**src/rtl/count_event_monitor.sv**
```systemverilog
// ---------------------------------------------------------------------------
// count_event_monitor
//
// Purpose
//   Sits downstream of the loadable up/down counter and samples its count and
//   direction (opnd) every clock. It detects two kinds of event:
//     - wrap-around: the counter passing its terminal value in the current
//       direction (MAX->0 counting up, 0->MAX counting down);
//     - compare match: count reaching cmp_val while detection is armed.
//   Each event raises a registered 1-cycle pulse. Events are accumulated in a
//   saturating counter with sticky "any event" and "event lost" flags that
//   stay set until software pulses evt_clr. The outputs feed the
//   interrupt/status logic.
//
// Parameters
//   CW     width of the monitored count bus; terminal value MAX = 2**CW-1
//   EVT_W  width of the saturating event counter; saturates at 2**EVT_W-1
//
// Ports
//   clk          in   1      system clock, rising edge
//   rst          in   1      asynchronous, active-high reset
//   count        in   CW     counter value, [0:CW-1], bit 0 = MSB
//   opnd         in   1      counter direction: 1 = up, 0 = down
//   cmp_en       in   1      arms compare-match detection
//   cmp_val      in   CW     compare value, [0:CW-1]
//   evt_clr      in   1      1-cycle request: clear evt_cnt, evt_flag, evt_ovf
//   match_pulse  out  1      1-cycle pulse on a compare match
//   wrap_pulse   out  1      1-cycle pulse on a wrap-around
//   evt_flag     out  1      sticky: any event since the last clear
//   evt_ovf      out  1      sticky: an event was lost at saturation
//   evt_cnt      out  EVT_W  saturating event count
//   cap_val      out  CW     (COUNT_MON_CAPTURE_EN only) count captured at the
//                            most recent match or wrap
//   dbg_state    out  2      match FSM state: 0 = IDLE, 1 = ARMED, 2 = HIT
//
// Configuration
//   COUNT_MON_CAPTURE_EN  when defined, adds the cap_val port and its capture
//                         register. When undefined, neither exists and all
//                         other behaviour is unchanged.
//
// Timing
//   The edge that samples a count showing an event also loads the pulse
//   register, so the pulse is high for the clock cycle following that edge.
//   evt_cnt/evt_flag/evt_ovf (and cap_val) update on that same edge.
// ---------------------------------------------------------------------------
module count_event_monitor #(
  parameter int CW    = 4,
  parameter int EVT_W = 8
) (
  input  logic             clk,
  input  logic             rst,
  input  logic [0:CW-1]    count,
  input  logic             opnd,
  input  logic             cmp_en,
  input  logic [0:CW-1]    cmp_val,
  input  logic             evt_clr,
  output logic             match_pulse,
  output logic             wrap_pulse,
  output logic             evt_flag,
  output logic             evt_ovf,
  output logic [EVT_W-1:0] evt_cnt,
`ifdef COUNT_MON_CAPTURE_EN
  output logic [0:CW-1]    cap_val,
`endif
  output logic [1:0]       dbg_state
);

  localparam logic [0:CW-1]    CNT_MAX  = '1;
  localparam logic [0:CW-1]    CNT_ZERO = '0;
  localparam logic [EVT_W-1:0] EVT_MAX  = '1;

  typedef enum logic [1:0] {
    IDLE  = 2'd0,
    ARMED = 2'd1,
    HIT   = 2'd2
  } state_t;

  state_t        state;
  state_t        state_nxt;
  logic [0:CW-1] prev_cnt;
  logic          prev_vld;
  // Set once ARMED has seen at least one sample; cleared on every entry to
  // ARMED so a count that already equals cmp_val when arming still matches.
  logic          prev_vld_armed;

  logic          wrap_det;
  logic          match_det;
  logic [EVT_W:0] evt_sum;
  logic          evt_sat;

  // -------------------------------------------------------------------------
  // Event detection (combinational, registered below)
  // -------------------------------------------------------------------------
  always_comb begin
    wrap_det = 1'b0;
    if (prev_vld) begin
      if (opnd && (prev_cnt == CNT_MAX) && (count == CNT_ZERO)) begin
        wrap_det = 1'b1;
      end
      if (!opnd && (prev_cnt == CNT_ZERO) && (count == CNT_MAX)) begin
        wrap_det = 1'b1;
      end
    end
  end

  // Edge-based match: a count held at cmp_val only matches on arrival, or on
  // the first ARMED sample if it was already there.
  always_comb begin
    match_det = 1'b0;
    if (prev_vld && (state == ARMED) && (count == cmp_val) &&
        ((count != prev_cnt) || !prev_vld_armed)) begin
      match_det = 1'b1;
    end
  end

  // -------------------------------------------------------------------------
  // Match FSM next state. Only match detection is gated by the FSM; wrap
  // detection is always active.
  // -------------------------------------------------------------------------
  always_comb begin
    state_nxt = state;
    case (state)
      IDLE: begin
        if (cmp_en) state_nxt = ARMED;
      end
      ARMED: begin
        if (!cmp_en)        state_nxt = IDLE;
        else if (match_det) state_nxt = HIT;
      end
      HIT: begin
        if (!cmp_en)                 state_nxt = IDLE;
        else if (count != cmp_val)   state_nxt = ARMED;
      end
      default: state_nxt = IDLE;
    endcase
  end

  // -------------------------------------------------------------------------
  // Event accumulation. The add is one bit wider than the counter so a
  // carry out of EVT_W bits is visible to the saturate check.
  // -------------------------------------------------------------------------
  always_comb begin
    evt_sum = {1'b0, evt_cnt} + {{EVT_W{1'b0}}, match_det}
                              + {{EVT_W{1'b0}}, wrap_det};
    evt_sat = (evt_sum > {1'b0, EVT_MAX});
  end

  // -------------------------------------------------------------------------
  // Sampling, FSM and registered pulses
  // -------------------------------------------------------------------------
  always_ff @(posedge clk or posedge rst) begin
    if (rst) begin
      state          <= IDLE;
      prev_cnt       <= '0;
      prev_vld       <= 1'b0;
      prev_vld_armed <= 1'b0;
      match_pulse    <= 1'b0;
      wrap_pulse     <= 1'b0;
    end else begin
      state          <= state_nxt;
      prev_cnt       <= count;
      prev_vld       <= 1'b1;
      // High only while staying in ARMED; any entry into ARMED clears it.
      prev_vld_armed <= (state == ARMED) && (state_nxt == ARMED);
      match_pulse    <= match_det;
      wrap_pulse     <= wrap_det;
    end
  end

  // -------------------------------------------------------------------------
  // Saturating event counter and sticky flags. evt_clr wins over events in
  // the same cycle: the event is dropped from the count (its pulse still
  // fires from the block above).
  // -------------------------------------------------------------------------
  always_ff @(posedge clk or posedge rst) begin
    if (rst) begin
      evt_cnt  <= '0;
      evt_flag <= 1'b0;
      evt_ovf  <= 1'b0;
    end else if (evt_clr) begin
      evt_cnt  <= '0;
      evt_flag <= 1'b0;
      evt_ovf  <= 1'b0;
    end else begin
      if (evt_sat) begin
        evt_cnt <= EVT_MAX;
        evt_ovf <= 1'b1;
      end else begin
        evt_cnt <= evt_sum[EVT_W-1:0];
      end
      if (match_det || wrap_det) begin
        evt_flag <= 1'b1;
      end
    end
  end

`ifdef COUNT_MON_CAPTURE_EN
  // Captures the count that caused the event; independent of evt_clr.
  always_ff @(posedge clk or posedge rst) begin
    if (rst) begin
      cap_val <= '0;
    end else if (match_det || wrap_det) begin
      cap_val <= count;
    end
  end
`endif

  assign dbg_state = state;

endmodule

```
**config.mk**
```make
export PLATFORM = ihp-sg13g2
export DESIGN_NAME = count_event_monitor
export DESIGN_NICKNAME = d
export VERILOG_FILES = /design/src/rtl/count_event_monitor.sv
export SDC_FILE = /design/constraint.sdc
export NUM_CORES = 1
export LEC_CHECK = 0
export ABC_AREA = 1
export ABC_CLOCK_PERIOD_IN_PS = 2400
export BUFFER_PORTS_ARGS = -buffer_cell sg13g2_buf_2
export CAP_MARGIN = 15
export CORE_MARGIN = 22
export CORE_UTILIZATION = 36
export DETAILED_ROUTE_END_ITERATION = 7
export PLACE_DENSITY = 0.63
export SKIP_CTS_REPAIR_TIMING = 1
export SYNTH_ARGS = -nofsm -noshare
export SYNTH_HDL_FRONTEND = slang
export SYNTH_SLANG_ARGS = --single-unit
```
**constraint.sdc**
```tcl
create_clock -name clk -period 2.4 [get_ports clk]
set_input_delay 0.72 -clock clk [delete_from_list [all_inputs] [get_ports clk]]
set_output_delay 0.72 -clock clk [all_outputs]
set_load 0.01 [all_outputs]
```
# [Word-level counts from Yosys, hierarchy flattened]
# Index checks and enable logic that the tools add are counted.
[classes] add_sub_neg=2 magnitude_cmp=1 n_eq_ne=8 mux=16 n_reduce_logical=17
[ops] cell="8-bit two-way mux" n=2
[ops] cell="2-bit two-way mux" n=5
[ops] cell="8-bit by 1-bit adder with 9-bit output" n=1
[ops] cell="9-bit by 1-bit adder with 9-bit output" n=1
[ops] cell="9-bit by 8-bit > comparator with 1-bit output, second input constant" n=1
[ops] cell="4-bit == test, second input constant" n=2
[ops] cell="1-bit logical AND" n=8
[ops] cell="4-bit zero test" n=2
[ops] cell="1-bit two-way mux" n=8
[ops] cell="4-bit != test" n=2
[ops] cell="2-bit case mux with 3 select lines" n=1
[ops] cell="2-bit by 1-bit == test with 1-bit output, second input constant" n=2
[ops] cell="4-bit == test" n=1
[ops] cell="2-bit nonzero test" n=2
[ops] cell="2-bit == test, second input constant" n=1
[ops] cell="1-bit zero test" n=2
[ops] cell="2-bit zero test" n=1
[ops] cell="1-bit logical OR" n=2
[word_totals] ff_bits=20 input_bits=13 out_inout_bits=14

# [Depth between registers and ports, before layout]
# Gate-level depths: netlist of run 1.
[logic_depth] word_depth=10 ltp_mapped=15 ltp_nobuf=15

# [Worst setup path after synthesis of run 1]
# OpenSTA, ideal clock, no wires.
[synth_path] path_kind="input to register" startpoint="in count[2] in the netlist's numbering" endpoint="reg evt_cnt[0]" setup_time_ns=0.127 t_arrival_ns=1.797 required_ns=2.273 path_slack_ns=0.476 path_stages=12 n_path_buf=1 cell_sequence="xnor2_1 > nand2_1 > nor2_2 > nand2_2 > nor2_2 > a21oi_2 > nor3_2 > nand3_1 > nor2b_2 > nand3_1 > buf_4 > a21oi_2"
[synth_between] elab_chain_len=9 elab_cells_between_ends=18 cone_classes="add/sub (2); order compare (1); eq/ne (3); mux (6); reduce/logical (6)"
[synth_rtl] item="from (decl)" line="52" text="input logic [0:CW-1] count,"
[synth_rtl] item="4-bit == test or 4-bit != test (tied branches)" line="110, 111"
[synth_rtl] item="1-bit logical AND or 1-bit logical OR (tied branches)" line="110, 111"
[synth_rtl] item="1-bit logical AND *" line="110" text="if (prev_vld && (state == ARMED) && (count == cmp_val) &&"
[synth_rtl] item="1-bit two-way mux *" line="110"
[synth_rtl] item="via match_det" line="87" text="logic match_det;"
[synth_rtl] item="8-bit by 1-bit adder with 9-bit output *" line="143" text="evt_sum = {1'b0, evt_cnt} + {{EVT_W{1'b0}}, match_det}"
[synth_rtl] item="9-bit by 1-bit adder with 9-bit output *" line="144" text="+ {{EVT_W{1'b0}}, wrap_det};"
[synth_rtl] item="9-bit by 8-bit > comparator with 1-bit output" line="145" text="evt_sat = (evt_sum > {1'b0, EVT_MAX});"
[synth_rtl] item="8-bit two-way mux *" line="185" text="if (evt_sat) begin"
[synth_rtl] item="8-bit two-way mux *" line="180" text="end else if (evt_clr) begin"
[synth_rtl] item="to (signal assigned)" line="189" text="evt_cnt <= evt_sum[EVT_W-1:0];"
[synth_rtl] item="to (decl)" line="61" text="output logic [EVT_W-1:0] evt_cnt,"
# Mark *: on every way through the listed nets, which the timed path passes. The rest lies on a longest branch.
# A chain may end at the register's enable or synchronous reset.

# [Worst setup path after layout of run 1]
[layout_path] startpoint="in count[3] in the netlist's numbering" endpoint="reg evt_cnt[1]"
[layout_between] elab_chain_len=9 elab_cells_between_ends=18 cone_classes="add/sub (2); order compare (1); eq/ne (3); mux (6); reduce/logical (6)"
[layout_rtl] item="4-bit == test, or another cell as far along" line="110"
[layout_rtl] item="1-bit logical AND, or another cell as far along" line="110"
[layout_rtl] item="1-bit logical AND or 1-bit two-way mux (tied branches)" line="110, 97"
[layout_rtl] item="1-bit two-way mux, on equally long branches" line="110, 100"
[layout_rtl] item="8-bit by 1-bit adder with 9-bit output or 1-bit two-way mux (tied branches)" line="143, 96"
[layout_rtl] item="9-bit by 1-bit adder with 9-bit output *" line="144"
[layout_rtl] item="9-bit by 8-bit > comparator with 1-bit output" line="145"
[layout_rtl] item="8-bit two-way mux *" line="185"
[layout_rtl] item="8-bit two-way mux *" line="180"
# Mark *: on every way between the ends. The rest lies on a longest branch, timed or not.

==> results of run 1 <==
==> sequential cells by signal, indices dropped and copies added (netlist names) <==
| name | cells |
|---|---|
| prev_vld | 1 |
| evt_cnt | 8 |
| wrap_pulse | 1 |
| dbg_state | 2 |
| evt_ovf | 1 |
| evt_flag | 1 |
| match_pulse | 1 |
| prev_cnt | 4 |
| prev_vld_armed | 1 |
==> logic make-up after synthesis <==
family	synth area share [%]
buffers and inverters	6.61
xor gates and xnor gates	7.21
and+or+nand+nor	22.7
other	0.401
DFF	54.1
AOI/OAI and AO/OA	8.92
==> cells in the mapped netlist, drive strengths merged <==
master  count  share of area, %
xnor2       8               6.4
dfrbpq     20                54
nand2      19               7.8
nand2b      2               1.0
tiehi       1              0.40
xor2        1              0.80
and2        2               1.0
nand3       5               2.5
o21ai       4               2.0
nor2       16               6.8
nor3        4               2.4
inv        18               5.4
nor2b       2               1.2
a21oi       9               6.9
buf         2               1.2
==> final cells by class <==
| cell class | count | area, µm² |
|---|---|---|
| Tie cell | 1 | 7.26 |
| Inverter | 18 | 98.0 |
| Timing Repair Buffer | 31 | 272 |
| Sequential cell | 20 | 980 |
| Multi-Input combinational cell | 72 | 704 |
| Clock buffer | 5 | 72.6 |
| Fill cell | 313 | 2670 |
==> routing by layer <==
metal	up-vias	routed length (µm)	global-route usage (%)
Metal5	-	0	0
Metal1	438	-	-
Metal2	348	1960	11.0
Metal3	4	1240	5.44
Metal4	0	8	0
==> power groups by stage <==
stage          clock network [W]  registers, W  logic [W]
6_report                0.000149      0.000460  0.0000417
2_1_floorplan                  0      0.000465  0.0000235
3_3_place_gp                   0      0.000465  0.0000403
3_5_place_dp                   0      0.000465  0.0000417
4_1_cts                 0.000154      0.000460  0.0000421
5_1_grt                 0.000166      0.000460  0.0000476
==> worst paths after layout <==
kind,slack (ps),endpoint,from
min in group asynchronous,900,evt_cnt[2],rst
min reg2reg,310,evt_ovf,evt_ovf
max reg2reg,750,evt_cnt[1],prev_cnt[2]
min,310,evt_ovf,evt_ovf
max,330,evt_cnt[1],count[3]
max in group asynchronous,1210,evt_ovf,rst
==> worst min-delay path: stages (launching register included) <==
cell and delay [ps]:
sg13g2_dfrbpq_1 180, sg13g2_inv_1 50, sg13g2_a21oi_2 50
==> metrics by stage <==
stage	area, µm²	instances
6_report	2130	147
5_1_grt	2130	147
4_1_cts	2130	147
3_5_place_dp	2060	142
3_3_place_gp	2060	142
2_1_floorplan	1810	113
==> reports/metrics.csv, run 1 <==
stage,metric,value,unit
floorplan,floorplan.rows,18,
cts,sink_count,20,
cts,ctsHtreeMaxLevel,2,
sta,total_negative_slack,0,ps
worst_hold_path,hold_depth,2,
synthesis,synth_area_per_cell,16.0,µm²
power_and_ir_drop,p_leak,172,nW
cells_and_area,n_antenna_cell,0,
global_routing,grt_pass1_wl,5320,µm
synthesis,synth.lib_cells_used.distinct,21,
global_routing,antenna_violations_before_repair,0,
synthesis,area_of_the_mapped_netlist,1810,µm²
global_routing,maximum_number_of_pins_on_one_net_before_global_route_repair,9,
critical_path,critical_path.n_buffers_inverters,3,
sta,post-route-worst-setup-slack,328,ps
power_and_ir_drop,power_density,305,nW/µm²
critical_path,critical-path-top-cell-by-count,sg13g2_nand2_1,
critical_path,worst-path-max-fanout,7,
cts,clk-insertion-delay-late,190,ps
place,numPortBuffers,26,
power_and_ir_drop,share_clk_of_total_power,22.9,%
cells_and_area,layout_common_cells,"sg13g2_buf_2 (26), sg13g2_dfrbpq_1 (20), sg13g2_nand2_1 (18), sg13g2_inv_1 (18), sg13g2_nor2_1 (14)",
critical_path,worst_path_dominant_cell_family,simple AND/OR/NAND/NOR gates,
floorplan,floorplan.die.width,115,µm
sta,report.final.setup_viol,0,
critical_path,end_kind,flip-flop,
power_and_ir_drop,fraction_of_power_consumed_by_sequential_logic,70.7,%
sta,drv_fanout,0,
routing,vias_per_cell,5.37,
cts,cts_tree,built,
sta,finalCritPeriodShare,86.3,%
status,outcome,finished clean,
critical_path,required,2460,ps
sta,finalWorstPathRequiredPeriod,2070,ps
floorplan,die_h,115,µm
sta,timing.max_slew.rel_slack,90.8,%
sta,timing_worst_slew_pin_value,230,ps
critical_path,worst_path_max_delay_cell,sg13g2_buf_1,
place,preCtsSetupSlack,147,ps
routing,drt_iter0_drc,37,
synthesis,netlist_instances,113,
cts,maximum_clock_path_buffer_count,2,
routing,route.detailed.drc,0,
cts,tritoncts.num_buffers,5,
power_and_ir_drop,power_switching_share,15.2,%
routing,route.vias.total,790,
sta,final_max_slew_viol_count,0,
routing,antenna_violating_nets_post_route,0,
worst_hold_path,hold_path_class,flip-flop to flip-flop,
critical_path,cp_slowest_stage_delay,190,ps
global_routing,grt_remaining_overflow,0,
global_routing,grt_pass1_vias,843,
sta,worst_clock_skew,3.88,ps
floorplan,num_io_pins,27,
cts,clockRootBuffer,sg13g2_buf_4,
sta,report.final.hold_viol_count,0,
synthesis,yosysWarnings,1,
critical_path,logic_depth_of_the_worst_setup_path_including_buffers,15,
power_and_ir_drop,total_power,0.000651,W
floorplan,fp.dieArea,13200,µm²
flow_run,cap_viol_max_count,0,
global_routing,grt_usage,3.93,%
routing,detail_route.wl_per_cell,21.8,µm
critical_path,worstSetupPathType,input pin to flip-flop,
routing,postRouteWirelength,3210,µm
cells_and_area,area.growth.synth_to_final,17.8,%
place,gp_congestion,0.466,
sta,grt_setup_unrepaired,false,
critical_path,setup.worst_path.start_class,input pin,
floorplan,starting_utilization_of_the_core_area,37.7,%
power_and_ir_drop,power.share.combinational,6.4,%
cells_and_area,final_nets,162,
floorplan,nWellTaps,0,
cells_and_area,post-route-util,44.4,%
power_and_ir_drop,worst_case_vdd_ir_drop,3.11,mV
sta,hold_ws,312,ps
synthesis,synth-seq-cells,20,
floorplan,design.core.area,4800,µm²
critical_path,cp_cell_sequence,buf_2 > inv_1 > nand2_1 > nor2_1 > nand2_1 > nand2_1 > nand2_1 > nor2_1 > a21oi_2 > nor3_2 > nand3_1 > nor2b_2 > nand3_1 > buf_1 > a21oi_2,
power_and_ir_drop,power.internal,0.000551,W
synthesis,postSynthNetCount,126,
sta,fmax_achieved,483,MHz
power_and_ir_drop,p_sw,0.0000992,W
critical_path,rr_worst_depth,15,
critical_path,cp_data_arrival_time,2130,ps
routing,drt_pass1_iterations,4,
synthesis,synth.yosys.seq_area_share,54.1,%
place,placed_wire_length_estimate,2630,µm
cells_and_area,leading_cell_type_in_the_layout_fill_and_taps_excluded,sg13g2_buf_2,
cells_and_area,post_route_cells_drive_above_1_share,29.9,%
cts,clock_transition_at_path_regs,40,ps
(Power assumes the default switching activity.)
==> run 2: changes to the inputs <==
Settings changed: CORE_MARGIN 22 to 35.
==> run 2 against run 1 <==
- clock-buffer cell count unchanged
- via count fell by 2.7%
- setup slack better by 6.4 ps
- fmax increased by 0.31%
- combinational power hardly changed
- largest power group unchanged
==> reports/metrics.csv, run 2 (synthesis gave the netlist of run 1 again) <==
stage,metric,value,unit
critical_path,worst_r2r_endpoint,evt_cnt[2],
critical_path,critical_path.n_buffers_inverters,3,
critical_path,cp-startpoint,count[1],
cells_and_area,nFillCells,307,
place,placed_wire_length_estimate,3020,µm
floorplan,fp.dieArea,19900,µm²
critical_path,regToRegStartpoint,prev_cnt[2],
cells_and_area,post_route_cells_drive_above_1_share,29.9,%
floorplan,starting_utilization_of_the_core_area,37.7,%
sta,timing_worst_slew_pin_value,229,ps
sta,post-route-worst-setup-slack,334,ps
critical_path,cp_cell_sequence,buf_2 > inv_1 > nand2_1 > nor2_1 > nand2_1 > nand2_1 > nand2_1 > nor2_1 > a21oi_2 > nor3_2 > nand3_1 > nor2b_2 > nand3_1 > buf_1 > a21oi_2,
sta,report.final.hold_viol_count,0,
cells_and_area,layout_common_cells,"sg13g2_buf_2 (26), sg13g2_dfrbpq_1 (20), sg13g2_nand2_1 (18), sg13g2_inv_1 (18), sg13g2_nor2_1 (14)",
cells_and_area,leading_cell_type_in_the_layout_fill_and_taps_excluded,sg13g2_buf_2,
place,numPortBuffers,26,
floorplan,floorplan.rows,18,
cts,clk-insertion-delay-late,180,ps
sta,grt_setup_unrepaired,false,
routing,drt_iter0_drc,40,
routing,metal3RoutedLength,1560,µm
place,gp_congestion,0.500,
global_routing,grt_remaining_overflow,0,
cells_and_area,top_register,evt_cnt,
routing,wl_metal2,1960,µm
critical_path,worstSetupPathType,input pin to flip-flop,
critical_path,rr_worst_depth,15,
cts,clockRootBuffer,sg13g2_buf_4,
cts,clock_transition_at_path_regs,40,ps
floorplan,nWellTaps,0,
cts,cts_tree,built,
global_routing,antenna_violations_before_repair,0,
critical_path,timing.reg2reg.setup_slack,740,ps
power_and_ir_drop,total_power,0.000648,W
power_and_ir_drop,power_density,304,nW/µm²
routing,route.vias.total,769,
routing,postRouteWirelength,3580,µm
cells_and_area,regArea,980,µm²
sta,finalCritPeriodShare,86.1,%
worst_hold_path,hold_path_class,flip-flop to flip-flop,
cells_and_area,post-route-util,44.4,%
routing,vias_per_cell,5.23,
critical_path,setup.worst_path.start_class,input pin,
global_routing,maximum_number_of_pins_on_one_net_before_global_route_repair,9,
cts,tritoncts.num_buffers,5,
routing,drt_pass1_iterations,4,
status,outcome,finished clean,
routing,route.detailed.drc,0,
sta,report.final.setup_viol,0,
sta,drv_fanout,0,
critical_path,worst-path-max-fanout,7,
critical_path,worst_path_max_delay_cell,sg13g2_buf_1,
global_routing,grt_pass1_wl,5280,µm
routing,wl_metal4,61,µm
floorplan,die_h,141,µm
critical_path,end_kind,flip-flop,
cells_and_area,final_nets,162,
critical_path,logic_depth_of_the_worst_setup_path_including_buffers,15,
cts,ctsHtreeMaxLevel,2,
floorplan,num_io_pins,27,
cells_and_area,area.growth.synth_to_final,17.8,%
place,preCtsSetupSlack,137,ps
sta,final_max_slew_viol_count,0,
floorplan,floorplan.die.width,141,µm
routing,antenna_violating_nets_post_route,0,
global_routing,grt_pass1_vias,799,
critical_path,cp_slowest_stage_delay,190,ps
sta,worst_clock_skew,4.77,ps
critical_path,critical-path-top-cell-by-count,sg13g2_nand2_1,
sta,finalWorstPathRequiredPeriod,2070,ps
floorplan,design.core.area,4800,µm²
sta,fmax_achieved,484,MHz
critical_path,setup.worst_path.end,evt_cnt[2],
critical_path,cp_data_arrival_time,2130,ps
critical_path,worst_path_dominant_cell_family,simple AND/OR/NAND/NOR gates,
sta,timing.max_slew.rel_slack,90.9,%
routing,detail_route.wl_per_cell,24.3,µm
cells_and_area,multi_input_comb_area,704,µm²
sta,total_negative_slack,0,ps
cts,maximum_clock_path_buffer_count,2,
flow_run,cap_viol_max_count,0,
cts,sink_count,20,
cells_and_area,largest_register_ffs,8,
power_and_ir_drop,worst_case_vdd_ir_drop,1.60,mV
critical_path,required,2460,ps
cells_and_area,n_antenna_cell,0,
global_routing,grt_usage,2.47,%
power_and_ir_drop,p_leak,173,nW
run 2: cell counts in the layout (fill, tap and decap cells not counted):
Identical to the previous run, type by type.
run 2: report_power, final:
| part | switching [W] | internal, W |
|---|---|---|
| Combinational | 0.0000242 | 0.0000174 |
| Clock | 0.0000698 | 0.0000765 |
| Sequential | 0.00000245 | 0.000458 |
run 2: per-layer routing:
metal,up-vias,GRT usage (%),part of all wire (%)
Metal2,321,6.31,55
Metal1,430,-,-
Metal4,0,0,1.7
Metal5,-,0,0
Metal3,18,3.83,44
run 2: per-stage QoR:
| stage | std cells | instance area (µm²) | hold slack [ps] |
|---|---|---|---|
| 3_3_place_gp | 142 | 2060 | 301 |
| 4_1_cts | 147 | 2130 | 306 |
| 2_1_floorplan | 113 | 1810 | 285 |
| 6_report | 147 | 2130 | 302 |
| 3_5_place_dp | 142 | 2060 | 295 |
| 5_1_grt | 147 | 2130 | 321 |
run 2: cell type report:
class / count / share of cell area [%]
tie: 1 / 0.340
clock buffer: 5 / 3.40
sequential: 20 / 45.9
multi-input combinational: 72 / 33.0
timing repair buffer: 31 / 12.8
inverter: 18 / 4.59
run 2: worst min-delay path by stage:
stage | cells past startpoint | end | slack (ps) | start
2_1_floorplan | 2 | wrap_pulse | 290 | prev_vld
6_report | 2 | evt_ovf | 300 | evt_ovf
4_1_cts | 2 | evt_ovf | 310 | evt_ovf
3_3_place_gp | 2 | evt_ovf | 300 | evt_ovf
3_5_place_dp | 2 | evt_ovf | 300 | evt_ovf
5_1_grt | 2 | evt_ovf | 320 | evt_ovf
run 2: tightest hold or removal path, delay by kind of cell (launching register included):
| family | cells | cell delay, ps |
|---|---|---|
| AOI/OAI and AO/OA | 1 | 50 |
| buffers and inverters | 1 | 40 |
| DFF | 1 | 180 |
==> run 3: changes to the inputs <==
Settings changed: ABC_CLOCK_PERIOD_IN_PS 2400 to default, GPL_TIMING_DRIVEN from default to 0.
==> run 3 against run 2 <==
- fmax is 1.8% higher
- non-clock buffer count is the same
- wire length down 6.4%
- critical path type unchanged
- sequential cell count stayed put
- setup slack better by 37 ps
- total power down 0.39%
- first-iteration DRC count decreased by 57%
- sequential share of layout area shrank 0.12 points
==> reports/metrics.csv, run 3 (synthesis gave the netlist of run 1 again) <==
stage,metric,value,unit
critical_path,worst-path-max-fanout,7,
cells_and_area,n_antenna_cell,0,
power_and_ir_drop,power_switching_share,14.5,%
critical_path,worstSetupPathType,input pin to flip-flop,
sta,grt_setup_unrepaired,false,
global_routing,grt_usage,2.35,%
sta,worst_clock_skew,3.71,ps
critical_path,cp_slowest_stage_delay,170,ps
sta,total_negative_slack,0,ps
critical_path,required,2460,ps
cells_and_area,largest_register_ffs,8,
routing,route.detailed.drc,0,
power_and_ir_drop,power.internal,0.000552,W
floorplan,floorplan.die.width,141,µm
global_routing,grt_pass1_vias,777,
status,outcome,finished clean,
sta,report.final.hold_viol_count,0,
cts,cts_tree,built,
worst_hold_path,hold_path_class,flip-flop to flip-flop,
power_and_ir_drop,share_clk_of_total_power,22.3,%
floorplan,starting_utilization_of_the_core_area,37.7,%
power_and_ir_drop,total_power,0.000646,W
routing,detail_route.wl_per_cell,22.8,µm
global_routing,antenna_violations_before_repair,0,
sta,finalWorstPathRequiredPeriod,2030,ps
sta,finalCritPeriodShare,84.5,%
sta,fmax_achieved,493,MHz
cts,clockRootBuffer,sg13g2_buf_4,
place,gp_congestion,0.498,
power_and_ir_drop,power.share.combinational,6.4,%
routing,route.vias.total,735,
global_routing,grt.metal4_usage,0,%
cts,clk-insertion-delay-late,180,ps
floorplan,design.core.area,4800,µm²
sta,timing.max_slew.rel_slack,90.9,%
floorplan,die_h,141,µm
sta,report.final.setup_viol,0,
power_and_ir_drop,p_sw,0.0000938,W
global_routing,maximum_number_of_pins_on_one_net_before_global_route_repair,9,
routing,antenna_violating_nets_post_route,0,
routing,postRouteWirelength,3350,µm
cts,sink_count,20,
floorplan,floorplan.rows,18,
cts,tritoncts.num_buffers,5,
cells_and_area,layout_common_cells,"sg13g2_buf_2 (25), sg13g2_dfrbpq_1 (20), sg13g2_nand2_1 (18), sg13g2_inv_1 (18), sg13g2_nor2_1 (14)",
routing,drt_pass1_iterations,4,
global_routing,grt_remaining_overflow,0,
critical_path,worst_path_dominant_cell_family,simple AND/OR/NAND/NOR gates,
power_and_ir_drop,power_density,302,nW/µm²
global_routing,grt_pass1_wl,5010,µm
critical_path,end_kind,flip-flop,
sta,drv_fanout,0,
power_and_ir_drop,p_leak,173,nW
cells_and_area,top_register,evt_cnt,
cts,ctsHtreeMaxLevel,2,
cells_and_area,area.growth.synth_to_final,18.1,%
critical_path,cp_data_arrival_time,2090,ps
critical_path,setup.worst_path.start_class,input pin,
critical_path,critical_path.n_buffers_inverters,2,
power_and_ir_drop,fraction_of_power_consumed_by_sequential_logic,71.3,%
sta,final_max_slew_viol_count,0,
cells_and_area,nFillCells,305,
power_and_ir_drop,worst_case_vdd_ir_drop,1.90,mV
routing,vias_per_cell,5.00,
global_routing,grtUsagemetal3,3.65,%
critical_path,cp_cell_sequence,buf_2 > xnor2_1 > nand2_1 > nor2_2 > nand2_2 > nor2_2 > a21oi_2 > nor3_2 > nand3_1 > nor2b_2 > nand3_1 > buf_4 > a21oi_2,
flow_run,cap_viol_max_count,0,
sta,timing_worst_slew_pin_value,229,ps
cells_and_area,final_nets,162,
floorplan,nWellTaps,0,
floorplan,fp.dieArea,19900,µm²
routing,drt_iter0_drc,17,
global_routing,gr-usage-metal2,5.99,%
cells_and_area,post_route_cells_drive_above_1_share,29.9,%
floorplan,num_io_pins,27,
cells_and_area,leading_cell_type_in_the_layout_fill_and_taps_excluded,sg13g2_buf_2,
place,numPortBuffers,25,
critical_path,worst_path_max_delay_cell,sg13g2_nand3_1,
global_routing,grt-busiest-layer,Metal2,
place,placed_wire_length_estimate,2850,µm
cts,maximum_clock_path_buffer_count,2,
cts,clock_transition_at_path_regs,40,ps
==> run 3: cell count changes in the layout (fill, tap and decap cells not counted) <==
| cell | previous run | this run |
|---|---|---|
| sg13g2_buf_4 | 5 | 6 |
| sg13g2_buf_2 | 26 | 25 |
==> run 3: worst register-to-register path, stage by stage (launching register included) <==
cell             delay, ps
sg13g2_dfrbpq_1        190
sg13g2_inv_1            40
sg13g2_nor2_1           80
sg13g2_and2_1          110
sg13g2_nand2_2          50
sg13g2_nor2_2          150
sg13g2_a21oi_2         130
sg13g2_nor3_2          150
sg13g2_nand3_1         170
sg13g2_nor2b_2         100
sg13g2_nand3_1          90
sg13g2_buf_4           120
sg13g2_a21oi_2          60
==> run 3: stage by stage <==
step | area, µm² | cells | hold slack, ps | utilization, % | worst slack, ps
2_1_floorplan | 1810 | 113 | 285 | - | 476
3_3_place_gp | 2040 | 138 | 294 | 42.4 | 169
3_5_place_dp | 2070 | 142 | 294 | 43.0 | 136
4_1_cts | 2140 | 147 | 308 | 44.6 | 327
5_1_grt | 2140 | 147 | 325 | 44.6 | 183
6_report | 2140 | 147 | 303 | 44.6 | 371
==> run 3: final timing paths <==
path / start / to / slack, ps / cells past startpoint
max: count[3] / evt_cnt[0] / 370 / 13
min: evt_ovf / evt_ovf / 300 / 2
min reg2reg: evt_ovf / evt_ovf / 300 / 2
max reg2reg: dbg_state[0] / evt_cnt[0] / 820 / 12
max in group asynchronous: rst / evt_cnt[0] / 1350 / 3
min in group asynchronous: rst / prev_cnt[3] / 890 / 3
==> run 3: power groups by stage <==
stage	sequential [W]	combinational (W)	clock (W)
final	0.000460	0.0000411	0.000144
after global routing	0.000460	0.0000468	0.000160
after CTS	0.000460	0.0000424	0.000150
after detailed placement	0.000465	0.0000422	0
after global placement	0.000465	0.0000396	0
after floorplan	0.000465	0.0000235	0
==> run 3: layout make-up <==
| class | instances | area [µm²] | area share, % |
|---|---|---|---|
| Tie cell | 1 | 7.26 | 0.339 |
| Sequential cell | 20 | 980 | 45.8 |
| Multi-Input combinational cell | 72 | 704 | 32.9 |
| Clock buffer | 5 | 72.6 | 3.39 |
| Timing Repair Buffer | 29 | 256 | 12.0 |
| Inverter | 18 | 98.0 | 4.58 |
| Buffer | 2 | 21.8 | 1.02 |
==> run 3: routing by layer <==
layer / wire length [µm] / part of all wire [%]
Metal5: 0 / 0
Metal4: 29 / 0.87
Metal3: 1430 / 43
Metal2: 1890 / 56
